This run uses the IHP SG13G2 PDK with a modified .lib file. The gates' delay, capacitance and power values were changed, so the results differ from those of the original IHP SG13G2. The other PDK files (.lef, .gds, wire RC) are unchanged.

[config.mk]
export PLATFORM = ihp-sg13g2
export DESIGN_NAME = lsu_mem_interface
export DESIGN_NICKNAME = d
export VERILOG_FILES = /design/src/rtl/lsu_pkg.sv /design/src/rtl/lsu_load_align.sv /design/src/rtl/lsu_mem_interface.sv
export SDC_FILE = /design/constraint.sdc
export NUM_CORES = 1
export LEC_CHECK = 0
export BUFFER_PORTS_ARGS = -buffer_cell sg13g2_buf_2
export CAP_MARGIN = 0
export CORE_MARGIN = 24
export CORE_UTILIZATION = 53
export CTS_BUF_LIST = sg13g2_buf_8
export DETAILED_ROUTE_END_ITERATION = 8
export LIB_FILES = /design/modified/sg13g2_stdcell_typ_1p20V_25C.lib
export PLACE_DENSITY_LB_ADDON = 0.12
export SETUP_SLACK_MARGIN = 0.15
export SYNTH_ARGS = -nofsm -noshare
export SYNTH_HDL_FRONTEND = slang
export SYNTH_SLANG_ARGS = --single-unit
export TNS_END_PERCENT = 5
[constraint.sdc]
create_clock -name clk -period 1.4 [get_ports clk]
set_clock_uncertainty 0.2 [all_clocks]
set_input_delay 0.28 -clock clk [delete_from_list [all_inputs] [get_ports clk]]
set_output_delay 0.28 -clock clk [all_outputs]
set_load 0.05 [all_outputs]
[src/rtl/lsu_pkg.sv]
// Shared types and helpers for the load/store unit: memory mode encoding,
// FSM states, and the store-side lane/alignment functions.
package lsu_pkg;

    typedef enum logic [2:0] {
        LB  = 3'b000,
        LH  = 3'b001,
        LW  = 3'b010,
        LBU = 3'b011,
        LHU = 3'b100,
        SB  = 3'b101,
        SH  = 3'b110,
        SW  = 3'b111
    } mem_mode_t;

    typedef enum logic [1:0] {
        IDLE = 2'd0,
        REQ  = 2'd1,
        DONE = 2'd2
    } lsu_state_t;

    function automatic logic is_store(input mem_mode_t mode);
        return mode[2] && (mode != LHU);
    endfunction

    function automatic logic misaligned(input mem_mode_t mode, input logic [1:0] lo);
        case (mode)
            LH, LHU, SH: return lo[0];
            LW, SW:      return lo != 2'b00;
            default:     return 1'b0;
        endcase
    endfunction

    function automatic logic [3:0] store_be(input mem_mode_t mode, input logic [1:0] lo);
        case (mode)
            SB:      return 4'(4'b0001 << lo);
            SH:      return lo[1] ? 4'b1100 : 4'b0011;
            default: return 4'b1111;
        endcase
    endfunction

    function automatic logic [31:0] store_data(input mem_mode_t mode, input logic [31:0] wd);
        case (mode)
            SB:      return {4{wd[7:0]}};
            SH:      return {2{wd[15:0]}};
            SW:      return wd;
            default: return 32'd0;
        endcase
    endfunction

endpackage

[src/rtl/lsu_load_align.sv]
// Selects the addressed byte/half of a read word and sign- or zero-extends it.
module lsu_load_align
    import lsu_pkg::*;
(
    input  logic [31:0] rdata,
    input  mem_mode_t   mode,
    input  logic [1:0]  lo,
    output logic [31:0] result_c
);

    logic [7:0]  byte_sel;
    logic [15:0] half_sel;

    always_comb begin
        byte_sel = 8'd0;
        case (lo)
            2'd0: byte_sel = rdata[7:0];
            2'd1: byte_sel = rdata[15:8];
            2'd2: byte_sel = rdata[23:16];
            2'd3: byte_sel = rdata[31:24];
            default: byte_sel = 8'd0;
        endcase
        half_sel = lo[1] ? rdata[31:16] : rdata[15:0];
    end

    always_comb begin
        result_c = rdata;
        case (mode)
            LB:      result_c = {{24{byte_sel[7]}}, byte_sel};
            LBU:     result_c = {24'd0, byte_sel};
            LH:      result_c = {{16{half_sel[15]}}, half_sel};
            LHU:     result_c = {16'd0, half_sel};
            default: result_c = rdata;
        endcase
    end

endmodule

[src/rtl/lsu_mem_interface.sv]
// Multi-cycle load/store unit driving a word-wide req/ack data-memory bus,
// with misalignment rejection and a request timeout.
module lsu_mem_interface
    import lsu_pkg::*;
#(
    parameter int unsigned TIMEOUT_CYCLES = 16,
    parameter int unsigned ADDR_W         = 32
) (
    input  logic              clk,
    input  logic              rst_n,
    input  logic              MemEn,
    input  logic [2:0]        Mode,
    input  logic [ADDR_W-1:0] Addr,
    input  logic [31:0]       WriteData,
    output logic              Stall,
    output logic              Done,
    output logic [31:0]       ReadData,
    output logic              MisalignFault,
    output logic              BusError,
    output logic              MemReq,
    output logic              MemWE,
    output logic [ADDR_W-1:0] MemAddr,
    output logic [3:0]        MemBE,
    output logic [31:0]       MemWData,
    input  logic [31:0]       MemRData,
    input  logic              MemAck
);

    localparam int unsigned CNT_W = (TIMEOUT_CYCLES > 1) ? $clog2(TIMEOUT_CYCLES) : 1;

    lsu_state_t  state, state_next;
    mem_mode_t   mode_in, mode_q;
    logic [1:0]  lo_q;
    logic [CNT_W-1:0] cnt;
    logic        miss, issue, timeout_hit;
    logic [31:0] load_c;

    assign mode_in     = mem_mode_t'(Mode);
    assign miss        = misaligned(mode_in, Addr[1:0]);
    assign issue       = (state == IDLE) && MemEn && !miss;
    assign timeout_hit = (TIMEOUT_CYCLES != 0) && (cnt == CNT_W'(TIMEOUT_CYCLES - 1));

    lsu_load_align u_align (
        .rdata    (MemRData),
        .mode     (mode_q),
        .lo       (lo_q),
        .result_c (load_c)
    );

    // State register
    always_ff @(posedge clk or negedge rst_n) begin
        if (!rst_n) state <= IDLE;
        else        state <= state_next;
    end

    // Next-state logic; ack takes priority over timeout
    always_comb begin
        state_next = state;
        case (state)
            IDLE:    if (issue) state_next = REQ;
            REQ:     if (MemAck || timeout_hit) state_next = DONE;
            DONE:    state_next = IDLE;
            default: state_next = IDLE;
        endcase
    end

    // Core-facing handshake; Stall is forced low while reset is asserted
    always_comb begin
        Stall         = 1'b0;
        Done          = 1'b0;
        MisalignFault = 1'b0;
        if (rst_n) begin
            case (state)
                IDLE: begin
                    MisalignFault = MemEn && miss;
                    Stall         = MemEn && !miss;
                end
                REQ:     Stall = 1'b1;
                DONE:    Done  = 1'b1;
                default: ;
            endcase
        end
    end

    // Bus request, timeout counter and result registers
    always_ff @(posedge clk or negedge rst_n) begin
        if (!rst_n) begin
            MemReq   <= 1'b0;
            MemWE    <= 1'b0;
            MemAddr  <= '0;
            MemBE    <= 4'd0;
            MemWData <= 32'd0;
            ReadData <= 32'd0;
            BusError <= 1'b0;
            mode_q   <= LB;
            lo_q     <= 2'd0;
            cnt      <= '0;
        end else begin
            case (state)
                IDLE: if (issue) begin
                    MemReq   <= 1'b1;
                    MemWE    <= is_store(mode_in);
                    MemAddr  <= {Addr[ADDR_W-1:2], 2'b00};
                    MemBE    <= store_be(mode_in, Addr[1:0]);
                    MemWData <= store_data(mode_in, WriteData);
                    mode_q   <= mode_in;
                    lo_q     <= Addr[1:0];
                    cnt      <= '0;
                end
                REQ: begin
                    cnt <= cnt + CNT_W'(1);
                    if (MemAck) begin
                        MemReq   <= 1'b0;
                        MemWE    <= 1'b0;
                        BusError <= 1'b0;
                        if (!is_store(mode_q)) ReadData <= load_c;
                    end else if (timeout_hit) begin
                        MemReq   <= 1'b0;
                        MemWE    <= 1'b0;
                        BusError <= 1'b1;
                        ReadData <= 32'd0;
                    end
                end
                DONE:    BusError <= 1'b0;
                default: ;
            endcase
        end
    end

endmodule
[ihp-sg13g2_excerpts/config.mk]
# Some lines of ihp-sg13g2/config.mk
# The design's config.mk overrides what is set with ?=.
export DONT_USE_CELLS += \
sg13g2_lgcp_1 \
sg13g2_sighold \
sg13g2_slgcp_1 \
sg13g2_dfrbp_2
export IO_PLACER_V ?= Metal2
export IO_PLACER_H ?= Metal3
export MIN_ROUTING_LAYER    ?= Metal2
export MAX_ROUTING_LAYER    ?= Metal5
[ihp-sg13g2_excerpts/tech.lef]
# Some lines of ihp-sg13g2/lef/sg13g2_tech.lef
LAYER Metal1
  TYPE ROUTING ;
  DIRECTION HORIZONTAL ;
  PITCH 0.42 ;
  WIDTH 0.16 ;
END Metal1
LAYER Metal2
  TYPE ROUTING ;
  DIRECTION VERTICAL ;
  PITCH 0.48 ;
  WIDTH 0.20 ;
END Metal2
LAYER Metal3
  TYPE ROUTING ;
  DIRECTION HORIZONTAL ;
  PITCH 0.42 ;
  WIDTH 0.20 ;
END Metal3
LAYER Metal4
  TYPE ROUTING ;
  DIRECTION VERTICAL ;
  PITCH 0.48 ;
  WIDTH 0.20 ;
END Metal4
LAYER Metal5
  TYPE ROUTING ;
  DIRECTION HORIZONTAL ;
  PITCH 0.42 ;
  WIDTH 0.20 ;
END Metal5
# Some lines of ihp-sg13g2/lef/sg13g2_stdcell.lef
SITE CoreSite
  CLASS CORE ;
  SIZE 0.48 BY 3.78 ;
END CoreSite
[ihp-sg13g2_excerpts/setRC.tcl]
# Some lines of ihp-sg13g2/setRC.tcl
# Resistance in kohm and capacitance in pF, per um of wire. Final timing uses extracted values instead.
set_layer_rc -layer Metal2 -resistance 2.53519E-03 -capacitance 1.69121E-04
set_layer_rc -layer Metal3 -resistance 1.54329E-03 -capacitance 1.82832E-04
set_layer_rc -layer Metal4 -resistance 6.31424E-04 -capacitance 1.66454E-04
set_layer_rc -layer Metal5 -resistance 6.84051E-04 -capacitance 8.57431E-05
set_wire_rc -signal -resistance 2.07259E-03 -capacitance 1.73072E-04
set_wire_rc -clock -resistance 2.48603E-03 -capacitance 1.44812E-04
[ihp-sg13g2_excerpts/modified/cells.lib]
/* Modified .lib (not the original IHP SG13G2 values) */
/* An excerpt, not the whole library; the values are the modified ones that the flow read. Cells:
   for some kinds of gate, the type with the most total area after synthesis of the first run. Some
   cells of the worst setup path after layout of the first run are included. Delay tables are given
   for some arcs of that path, cut to the rows and columns near its slews and loads. Where several
   tables fit an arc's edges, the slowest sets its delay; tables that set no delay on this path are
   left out. Further tables are examples, with their first few index points only. Everything else is
   left out. */
/* /design/modified/sg13g2_stdcell_typ_1p20V_25C.lib (modified) */
library (sg13g2_stdcell_typ_1p20V_25C) {
  delay_model : table_lookup;
  capacitive_load_unit (1,pf);
  leakage_power_unit : "1pW";
  time_unit : "1ns";
  voltage_unit : "1V";
  nom_voltage : 1.2;
  power_lut_template (POWER_7x7ds1) {
    variable_1 : input_transition_time;
    variable_2 : total_output_net_capacitance;
  }
  lu_table_template (TIMING_DELAY_7x7ds1) {
    variable_1 : input_net_transition;
    variable_2 : total_output_net_capacitance;
  }
  power_lut_template (passive_POWER_7x1ds1) {
    variable_1 : input_transition_time;
  }
  cell (sg13g2_a221oi_1) {
    area : 14.5152;
    pin (Y) {
      direction : "output";
      function : "!((A1*A2)+(B1*B2)+C1)";
      timing () {
        related_pin : "B1";
        timing_sense : negative_unate;
        timing_type : combinational;
        when : "(A1 * !A2 * B2 * !C1)";
        cell_rise (TIMING_DELAY_7x7ds1) {
          index_1 ("0.0186, 0.0966");
          index_2 ("0.001, 0.0234");
          values ( \
            "0.0763485, 0.236986", \
            "0.097684, 0.26076" \
          );
        }
      }
    }
    pin (A1) {
      direction : "input";
      capacitance : 0.00320387;
      rise_capacitance : 0.00317655;
      fall_capacitance : 0.0032312;
    }
    pin (A2) {
      direction : "input";
      capacitance : 0.00324267;
      rise_capacitance : 0.00329482;
      fall_capacitance : 0.00319053;
    }
    pin (B1) {
      direction : "input";
      capacitance : 0.00315849;
      rise_capacitance : 0.00314951;
      fall_capacitance : 0.00316748;
    }
    pin (B2) {
      direction : "input";
      capacitance : 0.00326224;
      rise_capacitance : 0.00333207;
      fall_capacitance : 0.00319242;
    }
    pin (C1) {
      direction : "input";
      capacitance : 0.00308437;
      rise_capacitance : 0.00316804;
      fall_capacitance : 0.0030007;
    }
  }
  cell (sg13g2_a22oi_1) {
    area : 10.8486;
    cell_leakage_power : 187.468;
    pin (Y) {
      direction : "output";
      function : "!((A1*A2)+(B1*B2))";
      internal_power () {
        related_pin : "B2";
        rise_power (POWER_7x7ds1) {
          index_1 ("0.0186, 0.0966, 0.174");
          index_2 ("0.001, 0.0234, 0.039");
          values ( \
            "0.00295782, 0.00323712, 0.00322364", \
            "0.00265514, 0.00297866, 0.00304772", \
            "0.00271504, 0.00295647, 0.00294672" \
          );
        }
      }
    }
    pin (A1) {
      direction : "input";
      capacitance : 0.0033519;
      rise_capacitance : 0.00332702;
      fall_capacitance : 0.00337678;
    }
    pin (A2) {
      direction : "input";
      capacitance : 0.00334335;
      rise_capacitance : 0.00339882;
      fall_capacitance : 0.00328788;
    }
    pin (B1) {
      direction : "input";
      capacitance : 0.0032809;
      rise_capacitance : 0.00342905;
      fall_capacitance : 0.00313276;
    }
    pin (B2) {
      direction : "input";
      capacitance : 0.00325662;
      rise_capacitance : 0.00332509;
      fall_capacitance : 0.00318816;
    }
  }
  cell (sg13g2_and2_1) {
    area : 9.072;
    cell_leakage_power : 137.61;
    pin (X) {
      direction : "output";
      function : "(A*B)";
      timing () {
        related_pin : "A";
        timing_sense : positive_unate;
        timing_type : combinational;
        cell_rise (TIMING_DELAY_7x7ds1) {
          index_1 ("0.0186, 0.0966, 0.174");
          index_2 ("0.001, 0.0234, 0.039");
          values ( \
            "0.0470712, 0.0959082, 0.126937", \
            "0.0699259, 0.119454, 0.150429", \
            "0.0849238, 0.135038, 0.166174" \
          );
        }
      }
    }
    pin (A) {
      direction : "input";
      capacitance : 0.00272054;
      rise_capacitance : 0.00272248;
      fall_capacitance : 0.00271859;
    }
    pin (B) {
      direction : "input";
      capacitance : 0.00271365;
      rise_capacitance : 0.00277077;
      fall_capacitance : 0.00265653;
    }
  }
  cell (sg13g2_buf_1) {
    area : 7.2576;
    cell_leakage_power : 126.865;
    pin (X) {
      direction : "output";
      function : "A";
    }
    pin (A) {
      direction : "input";
      capacitance : 0.00208232;
      rise_capacitance : 0.00210931;
      fall_capacitance : 0.00205533;
    }
  }
  cell (sg13g2_buf_4) {
    area : 14.5152;
    pin (X) {
      direction : "output";
      function : "A";
      timing () {
        related_pin : "A";
        timing_sense : positive_unate;
        timing_type : combinational;
        cell_rise (TIMING_DELAY_7x7ds1) {
          index_1 ("0.0186, 0.0966");
          index_2 ("0.001, 0.0936");
          values ( \
            "0.0396831, 0.0820243", \
            "0.0630347, 0.106038" \
          );
        }
      }
    }
    pin (A) {
      direction : "input";
      capacitance : 0.00340598;
      rise_capacitance : 0.00355046;
      fall_capacitance : 0.0032615;
    }
  }
  cell (sg13g2_dfrbpq_1) {
    area : 48.9888;
    cell_leakage_power : 490.095;
    pin (Q) {
      direction : "output";
      function : "IQ";
      timing () {
        related_pin : "CLK";
        timing_sense : non_unate;
        timing_type : rising_edge;
        cell_rise (TIMING_DELAY_7x7ds1) {
          index_1 ("0.0186, 0.0966");
          index_2 ("0.001, 0.0234, 0.039");
          values ( \
            "0.10004, 0.141796, 0.169518", \
            "0.124085, 0.166209, 0.194006" \
          );
        }
      }
    }
    pin (CLK) {
      direction : "input";
      capacitance : 0.00216035;
      rise_capacitance : 0.00231609;
      fall_capacitance : 0.00197865;
      internal_power () {
        rise_power (passive_POWER_7x1ds1) {
          index_1 ("0.0186, 0.0966");
          values ( \
            "0.0185586, 0.0179096" \
          );
        }
      }
    }
    pin (D) {
      direction : "input";
      capacitance : 0.0011073;
      rise_capacitance : 0.00109943;
      fall_capacitance : 0.00111518;
    }
    pin (RESET_B) {
      direction : "input";
      capacitance : 0.00396759;
      rise_capacitance : 0.00397534;
      fall_capacitance : 0.00396114;
    }
    ff (IQ,IQN) {
      clear : "RESET_B'";
      clocked_on : "CLK";
      next_state : "D";
    }
  }
  cell (sg13g2_inv_1) {
    area : 5.4432;
    cell_leakage_power : 85.6844;
    pin (Y) {
      direction : "output";
      function : "!(A)";
    }
    pin (A) {
      direction : "input";
      capacitance : 0.00324022;
      rise_capacitance : 0.0032987;
      fall_capacitance : 0.00318175;
    }
  }
  cell (sg13g2_inv_4) {
    area : 10.8864;
    pin (Y) {
      direction : "output";
      function : "!(A)";
      timing () {
        related_pin : "A";
        timing_sense : negative_unate;
        timing_type : combinational;
        cell_fall (TIMING_DELAY_7x7ds1) {
          index_1 ("0.0186, 0.0966");
          index_2 ("0.001, 0.0936");
          values ( \
            "0.0175658, 0.0778834", \
            "0.0345387, 0.127091" \
          );
        }
      }
    }
    pin (A) {
      direction : "input";
      capacitance : 0.0126798;
      rise_capacitance : 0.0129072;
      fall_capacitance : 0.0124524;
    }
  }
  cell (sg13g2_mux2_1) {
    area : 18.144;
    cell_leakage_power : 448.337;
    pin (X) {
      direction : "output";
      function : "(!S*A0)+(S*A1)";
      timing () {
        related_pin : "A0";
        timing_sense : positive_unate;
        timing_type : combinational;
        cell_rise (TIMING_DELAY_7x7ds1) {
          index_1 ("0.0186, 0.0966, 0.174");
          index_2 ("0.001, 0.0234, 0.039");
          values ( \
            "0.0699862, 0.132546, 0.171869", \
            "0.101446, 0.1643, 0.203709", \
            "0.122854, 0.1865, 0.226035" \
          );
        }
      }
      internal_power () {
        related_pin : "S";
        rise_power (POWER_7x7ds1) {
          index_1 ("0.0186, 0.0966, 0.174");
          index_2 ("0.001, 0.0234");
          values ( \
            "0.0159751, 0.016645", \
            "0.0158144, 0.0164502", \
            "0.0157594, 0.0162707" \
          );
        }
      }
    }
    pin (A0) {
      direction : "input";
      capacitance : 0.00219663;
      rise_capacitance : 0.00223018;
      fall_capacitance : 0.00216308;
    }
    pin (A1) {
      direction : "input";
      capacitance : 0.00227884;
      rise_capacitance : 0.00231225;
      fall_capacitance : 0.00224543;
    }
    pin (S) {
      direction : "input";
      capacitance : 0.00398974;
      rise_capacitance : 0.00402631;
      fall_capacitance : 0.00395318;
    }
  }
  cell (sg13g2_nand2_1) {
    area : 7.2576;
    cell_leakage_power : 117.806;
    pin (Y) {
      direction : "output";
      function : "!(A*B)";
      timing () {
        related_pin : "A";
        timing_sense : negative_unate;
        timing_type : combinational;
        cell_rise (TIMING_DELAY_7x7ds1) {
          index_1 ("0.0186, 0.0966, 0.174");
          index_2 ("0.001, 0.0234");
          values ( \
            "0.0206734, 0.0790429", \
            "0.0397721, 0.117857", \
            "0.0493032, 0.14861" \
          );
        }
      }
    }
    pin (A) {
      direction : "input";
      capacitance : 0.00305909;
      rise_capacitance : 0.0031033;
      fall_capacitance : 0.00301487;
    }
    pin (B) {
      direction : "input";
      capacitance : 0.00315681;
      rise_capacitance : 0.00328179;
      fall_capacitance : 0.00303181;
    }
  }
  cell (sg13g2_nor2b_1) {
    area : 9.072;
    cell_leakage_power : 175.848;
    pin (Y) {
      direction : "output";
      function : "!(A+!B_N)";
    }
    pin (A) {
      direction : "input";
      capacitance : 0.00289425;
      rise_capacitance : 0.00296741;
      fall_capacitance : 0.00282108;
    }
    pin (B_N) {
      direction : "input";
      capacitance : 0.00224327;
      rise_capacitance : 0.00227317;
      fall_capacitance : 0.00221338;
    }
  }
  cell (sg13g2_nor4_2) {
    area : 21.7728;
    pin (Y) {
      direction : "output";
      function : "!(A+B+C+D)";
      timing () {
        related_pin : "C";
        timing_sense : negative_unate;
        timing_type : combinational;
        cell_rise (TIMING_DELAY_7x7ds1) {
          index_1 ("0.0186, 0.0966");
          index_2 ("0.001, 0.0468");
          values ( \
            "0.0649576, 0.260219", \
            "0.0817671, 0.278767" \
          );
        }
      }
    }
    pin (A) {
      direction : "input";
      capacitance : 0.00570129;
      rise_capacitance : 0.00563543;
      fall_capacitance : 0.00576715;
    }
    pin (B) {
      direction : "input";
      capacitance : 0.00565999;
      rise_capacitance : 0.00564281;
      fall_capacitance : 0.00567715;
    }
    pin (C) {
      direction : "input";
      capacitance : 0.00561534;
      rise_capacitance : 0.00564315;
      fall_capacitance : 0.00558753;
    }
    pin (D) {
      direction : "input";
      capacitance : 0.00547863;
      rise_capacitance : 0.00566149;
      fall_capacitance : 0.00529577;
    }
  }
  cell (sg13g2_o21ai_1) {
    area : 9.072;
    cell_leakage_power : 141.837;
    pin (Y) {
      direction : "output";
      function : "!((A1+A2)*B1)";
      timing () {
        related_pin : "A1";
        timing_sense : negative_unate;
        timing_type : combinational;
        cell_rise (TIMING_DELAY_7x7ds1) {
          index_1 ("0.0186, 0.0966");
          index_2 ("0.001, 0.0234");
          values ( \
            "0.0387681, 0.129704", \
            "0.055302, 0.148499" \
          );
        }
      }
    }
    pin (A1) {
      direction : "input";
      capacitance : 0.00276467;
      rise_capacitance : 0.00284063;
      fall_capacitance : 0.00268871;
    }
    pin (A2) {
      direction : "input";
      capacitance : 0.00273929;
      rise_capacitance : 0.00289258;
      fall_capacitance : 0.002586;
    }
    pin (B1) {
      direction : "input";
      capacitance : 0.0026319;
      rise_capacitance : 0.00270569;
      fall_capacitance : 0.0025581;
    }
  }
  cell (sg13g2_or3_1) {
    area : 12.7008;
    cell_leakage_power : 208.488;
    pin (X) {
      direction : "output";
      function : "(A+B+C)";
      timing () {
        related_pin : "A";
        timing_sense : positive_unate;
        timing_type : combinational;
        cell_rise (TIMING_DELAY_7x7ds1) {
          index_1 ("0.0186, 0.0966, 0.174");
          index_2 ("0.001, 0.0234, 0.039");
          values ( \
            "0.0438984, 0.089894, 0.119617", \
            "0.0717006, 0.117964, 0.14766", \
            "0.0906025, 0.137609, 0.167279" \
          );
        }
      }
    }
    pin (A) {
      direction : "input";
      capacitance : 0.00233481;
      rise_capacitance : 0.00234433;
      fall_capacitance : 0.00232529;
    }
    pin (B) {
      direction : "input";
      capacitance : 0.00227487;
      rise_capacitance : 0.00230794;
      fall_capacitance : 0.00224179;
    }
    pin (C) {
      direction : "input";
      capacitance : 0.00216277;
      rise_capacitance : 0.00224945;
      fall_capacitance : 0.0020761;
    }
  }
  cell (sg13g2_tielo) {
    area : 7.2576;
    cell_leakage_power : 68.8391;
    pin (L_LO) {
      direction : "output";
      function : "0";
    }
  }
  cell (sg13g2_xnor2_1) {
    area : 14.5152;
    cell_leakage_power : 327.209;
    pin (Y) {
      direction : "output";
      function : "!(A^B)";
    }
    pin (A) {
      direction : "input";
      capacitance : 0.00427256;
      rise_capacitance : 0.00429778;
      fall_capacitance : 0.00424734;
    }
    pin (B) {
      direction : "input";
      capacitance : 0.00386712;
      rise_capacitance : 0.0038833;
      fall_capacitance : 0.00385093;
    }
  }
  cell (sg13g2_xor2_1) {
    area : 14.5152;
    pin (X) {
      direction : "output";
      function : "(A^B)";
      timing () {
        related_pin : "A";
        timing_sense : positive_unate;
        timing_type : combinational;
        when : "!B";
        cell_fall (TIMING_DELAY_7x7ds1) {
          index_1 ("0.0186, 0.0966");
          index_2 ("0.001, 0.0234");
          values ( \
            "0.0911632, 0.155158", \
            "0.121245, 0.186294" \
          );
        }
      }
    }
    pin (A) {
      direction : "input";
      capacitance : 0.00436641;
      rise_capacitance : 0.00441837;
      fall_capacitance : 0.00431443;
    }
    pin (B) {
      direction : "input";
      capacitance : 0.00390306;
      rise_capacitance : 0.00396475;
      fall_capacitance : 0.00384138;
    }
  }
}
# results with the modified .lib
* Word-level counts from Yosys, hierarchy flattened
Index checks and enable logic that the tools add are counted.
** Storage, ports and cells
- Bits in registers :: 112
- Output and inout bits :: 106
- Logic and storage cells :: 87
** Operators by class
- Add/sub/neg operators :: 1
- Equality and inequality tests :: 21
- Shift operators :: 1
- Multiplexer cells :: 30
- Reductions and logical operators :: 23
** Operators by type and width (count)
- $pmux 32 s4 :: 1
- $mux 32 :: 3
- $pmux 32 s3 :: 1
- $pmux 8 s4 :: 1
- $mux 16 :: 1
- $pmux 4 s2 :: 2
- $eq 3x3->1 const B :: 5
- $mux 1 :: 11
- $pmux 1 s2 :: 5
- $ne 3x3->1 const B :: 3
- $mux 4 :: 2
- $reduce_and 2->1 :: 4
- $reduce_bool 2->1 :: 4
- $eq 2x2->1 const B :: 3
- $eq 3x1->1 const B :: 2
- $eq 3x2->1 const B :: 2
- $logic_and 1x1->1 :: 6
- $ne 2x2->1 const B :: 3
- $reduce_and 3->1 :: 2
- $add 4x1->4 const B :: 1
- $eq 2x1->1 const B :: 2
- $eq 4x4->1 const B :: 1
- $logic_not 2->1 :: 2
- $mux 2 :: 2
- other kinds (7) :: 7

* Depth between registers and ports, before layout
Gate-level depths: netlist of the first run.
- Word-level depth :: 7
- Gate-level depth with buffers :: 9

* Hierarchy
Synthesis of the first run repeated with hierarchy kept, for this count alone.
** Unflattened totals
- Cell total of the unflattened synthesis :: 690
- Area total of the unflattened synthesis :: 11667.5 µm²
** Modules (own cells, without submodules)
- lsu_mem_interface :: instances 1, cells an instance 463, area each 9525.3 µm², seq. area each 5486.7 µm²
- lsu_load_align :: instances 1, cells an instance 227, area each 2142.2 µm², seq. area each 0.0 µm²

* Worst setup path before layout of the first run
OpenSTA, ideal clock, no wires.
- Path type :: input -> output
- Start :: input port Mode[1]
- End :: output port MisalignFault
- Arrival time :: 1109 ps
- Path slack :: -189 ps
- Stages on the path :: 6
- Cells stage by stage :: buf_8 > xor2_1 > a221oi_1 > buf_2 > inv_1 > nor4_1
** Between the ends
- Cells in the longest elaborated chain, start to end :: 6
- Elaborated cells between the ends (all ways) :: 11
** Ends and longest elaborated chain
- start, declared :: line lsu_mem_interface.sv:12 : input logic [2:0] Mode,
- $eq 3x3->1, or another cell as far along :: line lsu_pkg.sv:27 : case (mode)
- $reduce_or 3->1 / $reduce_or 2->1 (equally long branches) :: line lsu_pkg.sv:27
- $pmux 1 s2 * :: line lsu_pkg.sv:27
- $logic_and 1x1->1 * :: line lsu_mem_interface.sv:75 : MisalignFault = MemEn && miss;
- $mux 1 * :: line lsu_mem_interface.sv:73 : case (state)
- $mux 1 * :: line lsu_mem_interface.sv:72 : if (rst_n) begin
- end, declared :: line lsu_mem_interface.sv:18 : output logic MisalignFault,
Every way passes the cells marked *; elsewhere a longest branch is shown, timed or not.

* Worst setup path in the final report of the first run
Ends and elaborated chain as after synthesis.

* The excerpt's cells in the synthesized netlist of the first run
** Instances and area
- dfrbpq_1 :: count 112, total area 5486.7 µm²
- mux2_1 :: count 71, total area 1288.2 µm²
- a22oi_1 :: count 49, total area 531.6 µm²
- o21ai_1 :: count 58, total area 526.2 µm²
- nand2_1 :: count 49, total area 355.6 µm²
- a221oi_1 :: count 17, total area 246.8 µm²
- and2_1 :: count 26, total area 235.9 µm²
- buf_1 :: count 27, total area 196.0 µm²
- nor2b_1 :: count 18, total area 163.3 µm²
- buf_4 :: count 11, total area 159.7 µm²
- or3_1 :: count 7, total area 88.9 µm²
- inv_1 :: count 10, total area 54.4 µm²
- xnor2_1 :: count 3, total area 43.5 µm²
- xor2_1 :: count 2, total area 29.0 µm²
- nor4_2 :: count 1, total area 21.8 µm²
- tielo :: count 1, total area 7.3 µm²
- other types (19) :: count 84, total area 974.3 µm²
- all cells :: count 546, total area 10409.2 µm²

* Cell delays on the worst setup path of the routed design of the first run
With extracted wires. A load is pins plus wire; the timer also models wire resistance, so a delay can differ from the table's value at that load.
** Launch
- Path type :: input -> output
- Input arrival :: 0.2800 ns
** Arcs
- buf_16 :: pins A to X, edge in and out fall to fall, wire delay to the input 0.0004 ns, input slew 0.0008 ns, output load 0.0107 pF, cell delay 0.0316 ns
- xor2_1 :: pins A to X, edge in and out fall to fall, wire delay to the input 0.0001 ns, input slew 0.0098 ns, output load 0.0065 pF, cell delay 0.1034 ns
- a221oi_1 :: pins B1 to Y, edge in and out fall to rise, wire delay to the input 0.0001 ns, input slew 0.0570 ns, output load 0.0033 pF, cell delay 0.1037 ns
- buf_2 :: pins A to X, edge in and out rise to rise, wire delay to the input 0.0000 ns, input slew 0.0886 ns, output load 0.0347 pF, cell delay 0.0790 ns
- inv_4 :: pins A to Y, edge in and out rise to fall, wire delay to the input 0.0009 ns, input slew 0.0453 ns, output load 0.0083 pF, cell delay 0.0289 ns
- nor4_2 :: pins C to Y, edge in and out fall to rise, wire delay to the input 0.0001 ns, input slew 0.0182 ns, output load 0.0084 pF, cell delay 0.0965 ns
- buf_4 :: pins A to X, edge in and out rise to rise, wire delay to the input 0.0001 ns, input slew 0.0942 ns, output load 0.0547 pF, cell delay 0.0867 ns
** At the end point
- Arrival time :: 0.8124 ns
- Data required time :: 0.9200 ns
- Path slack :: 0.1076 ns

# results with the modified .lib
==> impl.org, run 1 <==
** Run status
- Result of the run :: finished, violations left
- The checks that failed: fanout limit.

** Setup path
- Family of cells with the greatest summed delay on the critical path :: buffers and inverters
- Critical path data arrival time :: 0.81 ns
- The critical path ends at MisalignFault.
- In this run the worst setup path begins at Mode[1].
- Worst stage delay on the critical path :: about 0.10 ns
- Data required time of the worst path :: 0.92 ns
- Critical path type :: in -> out
- Capturing element type of the critical path :: primary output
- Counting cells, the worst reg-to-reg path comes to 7.
- Maximum fanout count along the critical path :: 3
- Path length in cells of the critical path :: 7
- Slowest cell on the critical path :: sg13g2_xor2_1
- R2R Setup Slk :: between 0.2 and 0.3 ns
- The startpoint identified for the worst register-to-register timing path is mode_q[1]$_DFFE_PN0P_.
- The worst register-to-register path ends at ReadData[29]$_DFFE_PN0P_.
- Together, buffers and inverters on the worst path number 4.
- STA classifies the critical path startpoint as an input port.
- List of cells traversed by the critical path :: buf_16 -> xor2_1 -> a221oi_1 -> buf_2 -> inv_4 -> nor4_2 -> buf_4

** Power
- Cell-internal power :: 13.2 mW
- Switching share of power :: 0.241
- The share of total power dissipated in the clock network is 0.095.
- Of the total power, combinational logic draws 0.311.
- Power spread over the standard cell area amounts to 1340 mW/mm2.
- PnR Total Power :: 17.5 mW
- The share of total power dissipated in sequential elements is 0.594.
- The analysis attributes to net switching a power of 4.21 mW.
- VDD sags by at most 0.0149 V.
- In this run the static leakage power is 560 nW.

** Global routing
- The number of antenna violations at the first check in global routing was 0.
- Entering global routing, the biggest net connects 17 pins.
- Total routing resource utilization after global routing :: 0.0981
- The total overflow left after global routing is 0.
- Number of global-route vias before repair :: ~5400
- The first global-routing pass estimated just under 40000 um of wire.

** Flow run
- Across the run, the number of max-cap violations was 0.

** Timing
- Headroom to the max-slew limit came out at 0.901.
- The max-slew violation total from the final report was 0.
- RSZ-0062 raised after global routing :: yes
- Setup violations remaining at the end of the flow were counted as 0.
- Final critical-path setup slack :: between 0.1 and 0.15 ns
- Slew at the pin with the worst max-slew slack :: about 0.25 ns
- Fraction of the cycle the final worst path needs :: 0.923
- The final hold violation count was 0.
- Minimum clock period after layout :: ~1.3 ns
- Post-route setup TNS :: 0 ns
- Highest clock rate :: 774 MHz
- The max-fanout violation count was 1.

** Placed design
- GP Congestion :: 0.614
- The count of buffers added on input and output ports is a little over 200.
- Sum of net half-perimeters after detailed placement :: 21500 um
- Before CTS, the worst setup slack after placement is approximately 0.049 ns.

** Route
- Number of detailed-routing iterations run before antenna repair :: 4
- Number of DRC violations after detailed routing :: 0
- Detailed Route Iter0 Violations :: roughly 280
- Wires add up to between 20000 and 30000 um.
- The detail route stage leaves a number of antenna-violating nets equal to 0.
- Routed wire length per instance :: between 30 and 40 um
- The detailed router placed between 5000 and 6000 vias in this run.
- Mean number of vias per cell :: 6.25

** Yosys
- In this run, synthesis produced a sequential element count of between 100 and 150.
- Post-Synthesis Cell Area :: 0.0104 mm2
- The share of the Yosys chip area taken by registers is 0.527.
- Yosys warning total :: 1
- Mean instance size in the synthesized netlist :: 19.1 um2
- Cell types with the largest area share after synthesis :: sg13g2_dfrbpq_1, sg13g2_mux2_1, sg13g2_a22oi_1
- Gate count of the mapped netlist :: about 550
- Most used DFF post-synth :: sg13g2_dfrbpq_1
- The biggest area contributor in the post-synthesis netlist is sg13g2_dfrbpq_1.
- Count of different cell masters after synthesis :: 35
- Of the post-synthesis cell area, the dominant cell type holds 0.527.

** Clocking
- TritonCTS created 17 clock buffers.
- Clock transition at the registers of the reported paths :: 0.02 ns
- In this run the number of H-tree levels came out at 4.
- Root buffer selected by CTS :: sg13g2_buf_8
- TritonCTS built the clock tree.
- CTS Buffer Depth :: 2
- Count of clock tree sinks :: roughly 110
- Clock latency on the worst-skew pair :: 0.12 ns

** Die
- Die W :: 188 um
- The total area inside the core boundary comes to roughly 0.019 mm2.
- Placement Rows :: 36
- Initial standard-cell utilization of the core :: 0.548
- The die is approximately 190 um tall.
- Full die area :: roughly 0.035 mm2
- Count of boundary I/O pins :: 209
- The flow inserted 0 tap cells.

** Worst hold path
- Along the worst hold path, the cell count comes to 1.
- Min-Delay Startpoint :: ReadData[0]$_DFFE_PN0P_
- The tightest min-delay check is of the reg -> reg type.

** Finish
- Of the cells placed in the final design, the portion with a size suffix greater than 1 is 0.297.
- From synthesis to final layout, the design area changed by 25.5%.
- Antenna diodes :: 0
- At the end of the flow, the number of nets in the layout was approximately 920.
- Measured on the finished design, the core utilization comes to 0.687.
cells in the final DEF, fill, tap and decap left out:
cell and n:
sg13g2_nand2_1 49, sg13g2_dfrbpq_1 112, sg13g2_a221oi_1 17, sg13g2_nand2b_2 1, sg13g2_buf_4 1, sg13g2_tielo 2, sg13g2_buf_16 2, sg13g2_nand2_2 1
sg13g2_xnor2_1 3, sg13g2_nand4_1 3, sg13g2_nor3_1 3, sg13g2_inv_4 1, sg13g2_inv_1 9, sg13g2_buf_1 70, sg13g2_mux4_1 1, sg13g2_a21o_1 7
sg13g2_nor2_1 5, sg13g2_buf_2 209, sg13g2_mux2_1 71, sg13g2_buf_8 20, sg13g2_or3_1 7, sg13g2_nor2b_1 18, sg13g2_a21oi_2 2, sg13g2_o21ai_1 58
sg13g2_nand2b_1 11, sg13g2_and2_1 26, sg13g2_inv_2 1, sg13g2_or2_1 4, sg13g2_nor4_2 2, sg13g2_xor2_1 2, sg13g2_nor2b_2 1, sg13g2_nand3_1 11
sg13g2_a22oi_1 49, sg13g2_nand3b_1 2, sg13g2_dlygate4sd3_1 18, sg13g2_a21oi_1 13
worst reg2reg max path, stage by stage (launching register included):
cell and delay [ns]:
sg13g2_dfrbpq_1 0.15, sg13g2_buf_1 0.09, sg13g2_nor2b_1 0.10, sg13g2_or2_1 0.12
sg13g2_nor2b_1 0.13, sg13g2_buf_1 0.11, sg13g2_a22oi_1 0.08, sg13g2_nand2_1 0.04
cells in the mapped netlist, types with 2 or more instances:
cell type and n:
sg13g2_nor3_1 3, sg13g2_xnor2_1 3, sg13g2_buf_1 27, sg13g2_or2_1 4, sg13g2_mux2_1 71, sg13g2_nand2b_1 11, sg13g2_buf_2 9, sg13g2_nor2b_1 18
sg13g2_a22oi_1 49, sg13g2_xor2_1 2, sg13g2_nand4_1 3, sg13g2_a21o_1 7, sg13g2_a221oi_1 17, sg13g2_nand2_1 49, sg13g2_buf_4 11, sg13g2_inv_1 10
sg13g2_nand3_1 11, sg13g2_dfrbpq_1 112, sg13g2_a21oi_1 14, sg13g2_nor2_1 5, sg13g2_o21ai_1 58, sg13g2_or3_1 7, sg13g2_buf_8 7, sg13g2_nand3b_1 2
sg13g2_and2_1 26
stage by stage:
step           cell area, um2  std cells  hold slack, ns
4_1_cts                 13000        810         0.00724
6_report                13100        812         0.00554
3_5_place_dp            12200        772         -0.0325
5_1_grt                 13100        812          0.0121
2_1_floorplan           10400        547         -0.0387
3_3_place_gp            12200        772         -0.0341
area by class of cell:
type | count | area, um2
fillers | 907 | 5940
tie cells | 2 | 14.5
multi-input cells | 367 | 4220
inverters | 11 | 67.1
flip-flops and latches | 112 | 5490
clock buffers | 17 | 401
repair buffers | 303 | 2870
what timing repair did:
item	in CTS	in global routing
gates resized for setup	8	3
setup endpoints to repair	2	18
endpoints found under the hold margin	18	0
setup buffers	3	2
pin swaps	4	4
hold buffers	18	0
state kept, by name, summed over array words and instances, names as in the netlist:
| signal | count |
|---|---|
| MemReq | 1 |
| state | 2 |
| MemAddr | 30 |
| BusError | 1 |
| lo_q | 2 |
| MemWData | 32 |
| mode_q | 3 |
| ReadData | 32 |
| MemBE | 4 |
| cnt | 4 |
| MemWE | 1 |
cells by family after synthesis:
group | synth area share
AND/OR/NAND/NOR | 0.122
multiplexers | 0.127
AO/OA/AOI/OAI | 0.147
flip-flops | 0.527
buffers and inverters | 0.0682
other | 0.000697
XOR/XNOR | 0.00697
per-layer routing:
metal | global-route usage | up-vias | routed length, um
Metal1 | - | 2570 | -
Metal2 | 0.240 | 2367 | 13500
Metal3 | 0.160 | 138 | 12200
Metal4 | 0.00174 | 0 | 763
Metal5 | 0 | - | 0
power by group through the flow:
stage	Clock, mW	Combinational [mW]	Sequential [mW]
final	1.66	5.44	10.4
after floorplan	0	2.20	12.0
after detailed placement	0	5.25	10.4
after global placement	0	5.17	10.4
after global routing	1.80	5.74	10.5
after CTS	1.69	5.45	10.4
how the worst min path moves through the flow:
stage	to
floorplan	cnt[3]$_DFFE_PN0P_
global placement	MemWData[20]$_DFFE_PN0P_
detailed placement	MemWData[20]$_DFFE_PN0P_
CTS	ReadData[5]$_DFFE_PN0P_
global route	ReadData[6]$_DFFE_PN0P_
finish	ReadData[0]$_DFFE_PN0P_
(Power assumes the default switching activity.)
==> inputs of run 2 (changes only) <==
Settings changed: ABC_AREA from default to 1.
# results with the modified .lib
==> run 2 against run 1 <==
  * Cell area up 6.6%
  * Highest routed layer unchanged
  * The run ends with hold timing, fanout limit unresolved
  * Sequential cell count unchanged
  * Die area up 1.3%
  * Worst hold slack worse by 0.012 ns
  * Final cell count up 26%
  * First-iteration DRC count up 8.7%
  * Register-to-register slack better by 0.03 ns
  * Critical path depth up 2
  * Core utilization up 3.8 points
==> impl.org, run 2 <==
** Run status
- Result of the run: finished, violations left (unchanged).
- Failing checks: hold timing, fanout limit (was fanout limit).

** Die
- Count of boundary I/O pins :: 209 (unchanged)
- Placement Rows :: 36 (unchanged)
- Core outline area :: 0.0192 mm2 (was 0.0190 mm2)
- Full die area :: 0.0359 mm2 (was 0.0354 mm2)
- The die outline width is 189 um (was 188 um).
- The y dimension of the die came to 189 um (was 188 um).
- Tap cells :: 0 (unchanged)
- Initial standard-cell utilization of the core :: 0.551 (was 0.548)

** Setup path
- The signal arrival time at the worst endpoint was 0.72 ns (was 0.81 ns).
- R2R Setup Slk :: 0.32 ns (was 0.29 ns)
- Maximum fanout count along the critical path :: 5 (was 3)
- The endpoint type of the worst setup path is a primary output (unchanged).
- Critical path type :: in -> out (unchanged)
- The critical path launch point type was an input port (unchanged).
- The data required time at the worst endpoint came to 0.92 ns (about the same).

** Yosys
- The most frequent cell after synthesis is sg13g2_o21ai_1 (was sg13g2_dfrbpq_1).
- Most used DFF post-synth :: sg13g2_dfrbpq_1 (unchanged)
- Cell taking the most area after synthesis :: sg13g2_dfrbpq_1 (unchanged)
- The main combinational cell family by area after synthesis is simple AND/OR/NAND/NOR gates (was compound AO/OA/AOI/OAI gates).
- The number of synthesized register bits is 112 (unchanged).
- The multiplexer share of the synthesized area came to 0 (was 0.127).
- Fraction of the mapped netlist area in simple logic gates :: 0.204 (was 0.122)
- Fraction of synthesized cell area in xor and xnor cells :: 0 (was 0.00697)
- Cell types with the largest area share after synthesis :: sg13g2_dfrbpq_1, sg13g2_o21ai_1, sg13g2_nand2_1 (was sg13g2_dfrbpq_1, sg13g2_mux2_1, sg13g2_a22oi_1)
- Count of different cell masters after synthesis :: 25 (was 35)
- Commonest cells in the netlist: sg13g2_o21ai_1, sg13g2_dfrbpq_1, sg13g2_nand2_1 (was sg13g2_dfrbpq_1, sg13g2_mux2_1, sg13g2_o21ai_1).
- Area fraction in compound gates after synthesis :: 0.175 (was 0.147)
- The sequential share of the synthesized area was 0.518 (was 0.527).
- Post-Synthesis Cell Area :: 0.0106 mm2 (was 0.0104 mm2)
- The mean cell area of the mapped netlist was 15.1 um2 (was 19.1 um2).
- Fraction of synthesized cell area taken by the top area cell type :: 0.518 (was 0.527)
- The count of synthesis-stage warnings from yosys came to 1 (unchanged).
- The synthesized instance count was 700 (was 546).

** Clocking
- Root buffer selected by CTS :: sg13g2_buf_8 (unchanged)
- The largest buffer count on any clock path was 2 (unchanged).
- H-tree Lvls :: 4 (unchanged)
- Inserted Clock Buffers :: 17 (unchanged)
- Clock latency on the worst-skew pair :: 0.12 ns (about the same)
- The CTS tree is built (unchanged).
- Count of buffers added by post-CTS timing repair for setup :: 0 (was 3)
- Count of clock tree sinks :: 112 (unchanged)
- The clock-pin slew of the registers on the worst-case setup and hold paths is 0.02 ns (about the same).

** Placed design
- Sum of net half-perimeters after detailed placement :: 21400 um (was 21500 um)
- The count of buffers from port buffering came to 206 (unchanged).
- GP Congestion :: 0.591 (was 0.614)

** Finish
- The area growth from synthesis to layout is 31.5% (was 25.5%).
- The most frequent standard cell in the layout excluding fill and tap cells is sg13g2_buf_2 (unchanged).
- Antenna diodes :: 0 (unchanged)
- Largest registers ranked by flip-flop count :: MemWData x32, ReadData x32, MemAddr x30 (unchanged)
- The utilization of the core after routing came to 0.725 (was 0.687).
- The share of post-route cells with drive strength above 1 is 0.246 (was 0.297).
- Net count reported at finish :: 1128 (was 917)
- Top library cells by usage in the layout, fill and taps aside: sg13g2_buf_2, sg13g2_o21ai_1, sg13g2_dfrbpq_1 (was sg13g2_buf_2, sg13g2_dfrbpq_1, sg13g2_mux2_1).

** Power
- Leakage Power :: 494 nW (was 560 nW)
- The power density relative to cell area was 1320 mW/mm2 (was 1340 mW/mm2).
- The overall power after layout came to 18.4 mW (was 17.5 mW).
- The maximum vdd ir drop is 0.0136 V (was 0.0149 V).

** Timing
- Pins over their fanout limit :: 1 (unchanged)
- The max-slew violation total from the final report came to 0 (unchanged).
- The highest clock rate is 835 MHz (was 774 MHz).
- The fraction of the cycle the final worst path needs came to 0.856 (was 0.923).
- The final hold slack was -0.00615 ns (was 0.00554 ns).
- Post-route setup TNS :: 0 ns (unchanged)
- The final hold violation count was 7 (was 0).
- The tightest slew margin relative to the limit is 0.900 (was 0.901).
- RSZ-0062 raised after global routing: yes (unchanged).
- The slew of the pin with the lowest slew margin came to 0.250 ns (was 0.248 ns).
- Minimum clock period after layout :: 1.20 ns (was 1.29 ns)
- # setup viols final :: 0 (unchanged)

** Global routing
- First-pass GRT wire length :: 41500 um (was 39500 um)
- The total overflow reported by the global router was 0 (unchanged).
- Pin count of the biggest net entering global routing :: 17 (unchanged)
- Number of antenna violations at the first check in global routing :: 0 (unchanged)
- The global router's overall resource usage came to 0.102 (was 0.0981).
- Number of global-route vias before repair :: 5977 (was 5382)

** Route
- The routed wirelength normalized by instance count was 26.8 um (was 32.6 um).
- Wire length reported by the detailed router :: 27400 um (was 26500 um)
- Number of DRC violations after detailed routing :: 0 (unchanged)
- Detailed Route Iter0 Violations :: 299 (was 275)
- Number of routed nets with antenna violations :: 0 (unchanged)
- Number of vias after detailed routing :: 5780 (was 5075)
- Mean number of vias per cell :: 5.65 (was 6.25)
- The length of the first detailed-routing pass in iterations was 4 (unchanged).

** Flow run
- Total of max-cap violations :: 0 (unchanged)

** Worst hold path
- Hold Crit Class :: reg -> reg (unchanged)
==> run 2: area by class of cell <==
type                            count  area [um2]
Multi-Input combinational cell    470        4020
Inverter                           74         452
Fill cell                         950        5280
Tie cell                            2        14.5
Timing Repair Buffer              348        3550
Sequential cell                   112        5490
Clock buffer                       17         401
==> run 2: cells by family after synthesis <==
| family | Yosys count |
|---|---|
| AOI/OAI and AO/OA | 202 |
| buffers and inverters | 117 |
| DFF | 112 |
| other | 1 |
| and+or+nand+nor | 268 |
==> run 2: final timing paths <==
check	start	to	cells after the start
worst max-delay path	Mode[0]	Stall	9
worst min-delay path	MemAddr[29]$_DFFE_PN0P_	MemAddr[29]$_DFFE_PN0P_	2
worst max register to register	lo_q[1]$_DFFE_PN0P_	ReadData[27]$_DFFE_PN0P_	8
worst min register to register	MemAddr[29]$_DFFE_PN0P_	MemAddr[29]$_DFFE_PN0P_	2
max in group asynchronous	rst_n	ReadData[21]$_DFFE_PN0P_	5
min in group asynchronous	rst_n	MemWData[15]$_DFFE_PN0P_	2
==> run 2: metrics by stage <==
step	cell area [um2]	hold slack [ns]	setup slack, ns	cells
5_1_grt	13900	0.00706	0.144	1023
6_report	13900	-0.00615	0.202	1023
2_1_floorplan	10600	-0.0248	0.163	701
3_3_place_gp	12400	-0.0367	0.200	935
4_1_cts	13900	0.000242	0.196	1023
3_5_place_dp	12400	-0.0340	0.137	935
==> run 2: where the power goes <==
part	switching [mW]	total [mW]	internal, mW
clock	0.653	1.65	1.00
sequential	0.424	10.5	10.0
combinational	3.63	6.28	2.65
==> run 2: repair_timing <==
item / in CTS / in global routing
resized for setup: 0 / 2
hold buffers: 71 / 0
endpoints found under the hold margin: 71 / 0
setup endpoints to repair: 0 / 1
==> run 2: per-layer routing <==
layer   routed length (um)  vias up  part of all wire  track usage
Metal3               12500      114              0.46        0.161
Metal2               14100     2674              0.52        0.256
Metal1                   -     2992                 -            -
Metal4                 763        0             0.028      0.00247
Metal5                   0        -                 0            0
==> run 2: critical path, stage by stage <==
cell	delay, ns
sg13g2_buf_2	0.05
sg13g2_inv_2	0.04
sg13g2_nor2_1	0.04
sg13g2_nor2_1	0.02
sg13g2_o21ai_1	0.08
sg13g2_nor2_2	0.04
sg13g2_nor2_2	0.06
sg13g2_nor2_1	0.03
sg13g2_buf_2	0.07
==> inputs of run 3 (changes only) <==
Settings changed: ABC_AREA 1 to default, CORE_UTILIZATION 53 to 25.
# results with the modified .lib
==> run 3 against run 2 <==
  * The run still ends with hold timing, fanout limit unresolved
  * Global-route usage down 4.1 points
  * Die area up 77%
  * Worst setup slack worse by 0.030 ns
  * Non-clock buffer count down 48
  * Count of clock-buffer cells in the layout unchanged
  * Power down 4.8%
  * Core utilization down 41 points
  * Via count down 14%
  * Combinational power down 13%
  * Critical path type unchanged
==> impl.org, run 3 (synthesis results as in run 1) <==
** Power
- The share of total power in combinational logic came to 0.310 (was 0.341).
- Leakage Power :: 2160 nW (was 494 nW)
- Pwr/cell area :: 1340 mW/mm2 (was 1320 mW/mm2)
- Net switching component of the power :: 4.28 mW (was 4.71 mW)
- Switching share of power :: 0.245 (was 0.256)
- The clock network power share came to 0.098 (was 0.090).
- The maximum vdd ir drop is 0.0113 V (was 0.0136 V).
- The internal power summed over all cells came to 13.2 mW (was 13.7 mW).
- The sequential fraction of design power came to 0.591 (was 0.569).

** Setup path
- Capturing element type of the critical path :: primary output (unchanged)
- The cell depth of the worst flop-to-flop path came to 10 (was 8).
- The worst setup path endpoint is MisalignFault (was Stall).
- The signal arrival time at the worst endpoint is 0.75 ns (was 0.72 ns).
- Start of the worst register-to-register path :: state[1]$_DFFE_PN0P_ (was lo_q[1]$_DFFE_PN0P_)
- Critical path type :: in -> out (unchanged)
- Crit Reg-Reg Endpoint :: MemWData[21]$_DFFE_PN0P_ (was ReadData[27]$_DFFE_PN0P_)
- CP Launch Type :: input port (unchanged)
- Critical path startpoint :: Mode[2] (was Mode[0])
- Maximum fanout count along the critical path :: 3 (was 5)
- Data required time of the worst path :: 0.92 ns (about the same)
- The slack of the worst reg-to-reg path was 0.29 ns (was 0.32 ns).

** Worst hold path
- The hold path startpoint is cnt[0]$_DFFE_PN0P_ (was MemAddr[29]$_DFFE_PN0P_).
- Hold Crit Class :: reg -> reg (unchanged)

** Global routing
- The global router's overall resource usage is 0.0613 (was 0.102).
- The via count of the first global-routing pass was 5465 (was 5977).
- Fraction of Metal4 tracks used by global routing :: 0.000807 (was 0.00247)
- The global routing Metal2 resource utilization is 0.138 (was 0.256).
- The wire length of the first global-routing pass is 43500 um (was 41500 um).
- The pin count of the biggest net entering global routing was 17 (unchanged).
- The number of antenna violations at the first check in global routing was 0 (unchanged).
- Global route total overflow :: 0 (unchanged)
- The routing layer with the top usage in global route was Metal2 (unchanged).
- Metal3 global-route usage :: 0.109 (was 0.161)

** Timing
- The final hold slack is -0.000307 ns (was -0.00615 ns).
- The tightest slew margin relative to the limit was 0.893 (was 0.900).
- The final hold violation count is 1 (was 7).
- The final-layout setup total negative slack came to 0 ns (unchanged).
- The max-slew violation total from the final report is 0 (unchanged).
- The max-fanout violation count is 1 (unchanged).
- Highest clock rate :: 814 MHz (was 835 MHz)
- RSZ-0062 raised after global routing: yes (unchanged).
- The number of setup violations in the final report was 0 (unchanged).
- Minimum clock period after layout :: 1.23 ns (was 1.20 ns)
- Slew at the pin with the worst max-slew slack :: 0.269 ns (was 0.250 ns)
- The fraction of the cycle the final worst path needs is 0.877 (was 0.856).

** Die
- Die span in y :: 252 um (was 189 um)
- The number of standard-cell rows in the floorplan was 53 (was 36).
- The starting density of the core came to 0.255 (was 0.551).
- Die W :: 252 um (was 189 um)
- The number of tap cells added at floorplan came to 0 (unchanged).
- The die area was 0.0635 mm2 (was 0.0359 mm2).
- The count of pins on the block boundary was 209 (unchanged).
- Core outline area :: 0.0409 mm2 (was 0.0192 mm2)

** Placed design
- GP Congestion :: 0.567 (was 0.591)
- The final HPWL from detailed placement is 24700 um (was 21400 um).
- Number of buffer cells added on primary ports :: 206 (unchanged)

** Route
- Mean number of vias per cell :: 6.13 (was 5.65)
- Wire length the detailed router placed on Metal2 :: 14700 um (was 14100 um)
- The length of the first detailed-routing pass in iterations came to 4 (unchanged).
- Metal4 WL :: 388 um (was 763 um)
- The wire length on Metal3 came to 14700 um (was 12500 um).
- Number of vias after detailed routing :: 4959 (was 5780)
- Routed wire length per instance :: 36.8 um (was 26.8 um)
- The number of design rule violations left after detail routing came to 0 (unchanged).
- Detailed Route Iter0 Violations :: 210 (was 299)
- Wire length reported by the detailed router :: 29800 um (was 27400 um)
- Number of routed nets with antenna violations :: 0 (unchanged)

** Finish
- Largest registers ranked by flip-flop count :: MemWData x32, ReadData x32, MemAddr x30 (unchanged)
- The most frequent standard cell in the layout excluding fill and tap cells was sg13g2_buf_2 (unchanged).
- The share of post-route cells with drive strength above 1 was 0.300 (was 0.246).
- Final Core Density :: 0.319 (was 0.725)
- Net count reported at finish :: 914 (was 1128)
- Top library cells by usage in the layout, fill and taps aside: sg13g2_buf_2, sg13g2_dfrbpq_1, sg13g2_mux2_1 (was sg13g2_buf_2, sg13g2_o21ai_1, sg13g2_dfrbpq_1).
- The antenna cell count was 0 (unchanged).
- Area growth from synthesis to layout :: 25.2% (was 31.5%)

** Clocking
- H-tree Lvls :: 4 (unchanged)
- The clock sink total is 112 (unchanged).
- Root buffer selected by CTS :: sg13g2_buf_8 (unchanged)
- The total clock buffers created by CTS is 17 (unchanged).
- CTS Buffer Depth :: 2 (unchanged)
- TritonCTS clock tree :: built (unchanged)
- Clock latency on the worst-skew pair :: 0.12 ns (about the same)
- The clock-pin slew of the registers on the worst-case setup and hold paths came to 0.02 ns (about the same).

** Run status
- Result of the run :: finished, violations left (unchanged)
- Failing checks: hold timing, fanout limit (unchanged).

** Flow run
- Total of max-cap violations :: 0 (unchanged)
==> run 3: worst max-delay path: stages <==
cell,delay (ns)
sg13g2_buf_16,0.03
sg13g2_xor2_1,0.10
sg13g2_a221oi_1,0.10
sg13g2_buf_2,0.07
sg13g2_inv_2,0.03
sg13g2_nor4_2,0.06
sg13g2_buf_4,0.08
==> run 3: layer usage <==
metal / up-vias / share of wire
Metal2: 2331 / 0.49
Metal5: - / 0
Metal4: 0 / 0.013
Metal3: 69 / 0.49
Metal1: 2559 / -
==> run 3: area by class of cell <==
| class | instances | area (um2) |
|---|---|---|
| Inverter | 11 | 63.5 |
| Sequential cell | 112 | 5490 |
| Clock buffer | 17 | 401 |
| Timing Repair Buffer | 300 | 2840 |
| Tie cell | 2 | 14.5 |
| Multi-Input combinational cell | 367 | 4220 |
| Fill cell | 2721 | 27800 |
==> run 3: through the flow <==
step,std cells,total power [mW],setup slack (ns),area (um2)
after floorplan,547,14.2,0.00863,10400
after global placement,771,15.7,0.0766,12200
after detailed placement,771,15.8,0.0666,12200
after CTS,808,17.7,0.145,13000
after global routing,809,18.2,0.130,13000
final,809,17.5,0.172,13000
==> run 3: power groups by stage <==
| stage | Clock [mW] | Sequential [mW] | Combinational [mW] |
|---|---|---|---|
| after floorplan | 0 | 12.0 | 2.20 |
| after global placement | 0 | 10.4 | 5.29 |
| after detailed placement | 0 | 10.4 | 5.33 |
| after CTS | 1.78 | 10.4 | 5.50 |
| after global routing | 1.90 | 10.5 | 5.79 |
| final | 1.72 | 10.4 | 5.44 |
==> run 3: timing repair <==
| item | CTS | global route |
|---|---|---|
| pin swaps | 3 | 3 |
| gates resized for setup | 8 | 2 |
| endpoints found under the hold margin | 17 | 0 |
| setup buffers | 3 | 1 |
| hold buffers | 17 | 0 |
| endpoints found under the setup margin | 2 | 2 |
==> run 3: worst min path at each step <==
stage	end	slack, ns	cells after the start
final	cnt[0]$_DFFE_PN0P_	-0.0003	1
after floorplan	cnt[3]$_DFFE_PN0P_	-0.04	1
after global routing	ReadData[0]$_DFFE_PN0P_	0.01	1
after global placement	MemWData[19]$_DFFE_PN0P_	-0.03	2
after detailed placement	MemWData[22]$_DFFE_PN0P_	-0.03	2
after CTS	cnt[0]$_DFFE_PN0P_	0.003	1
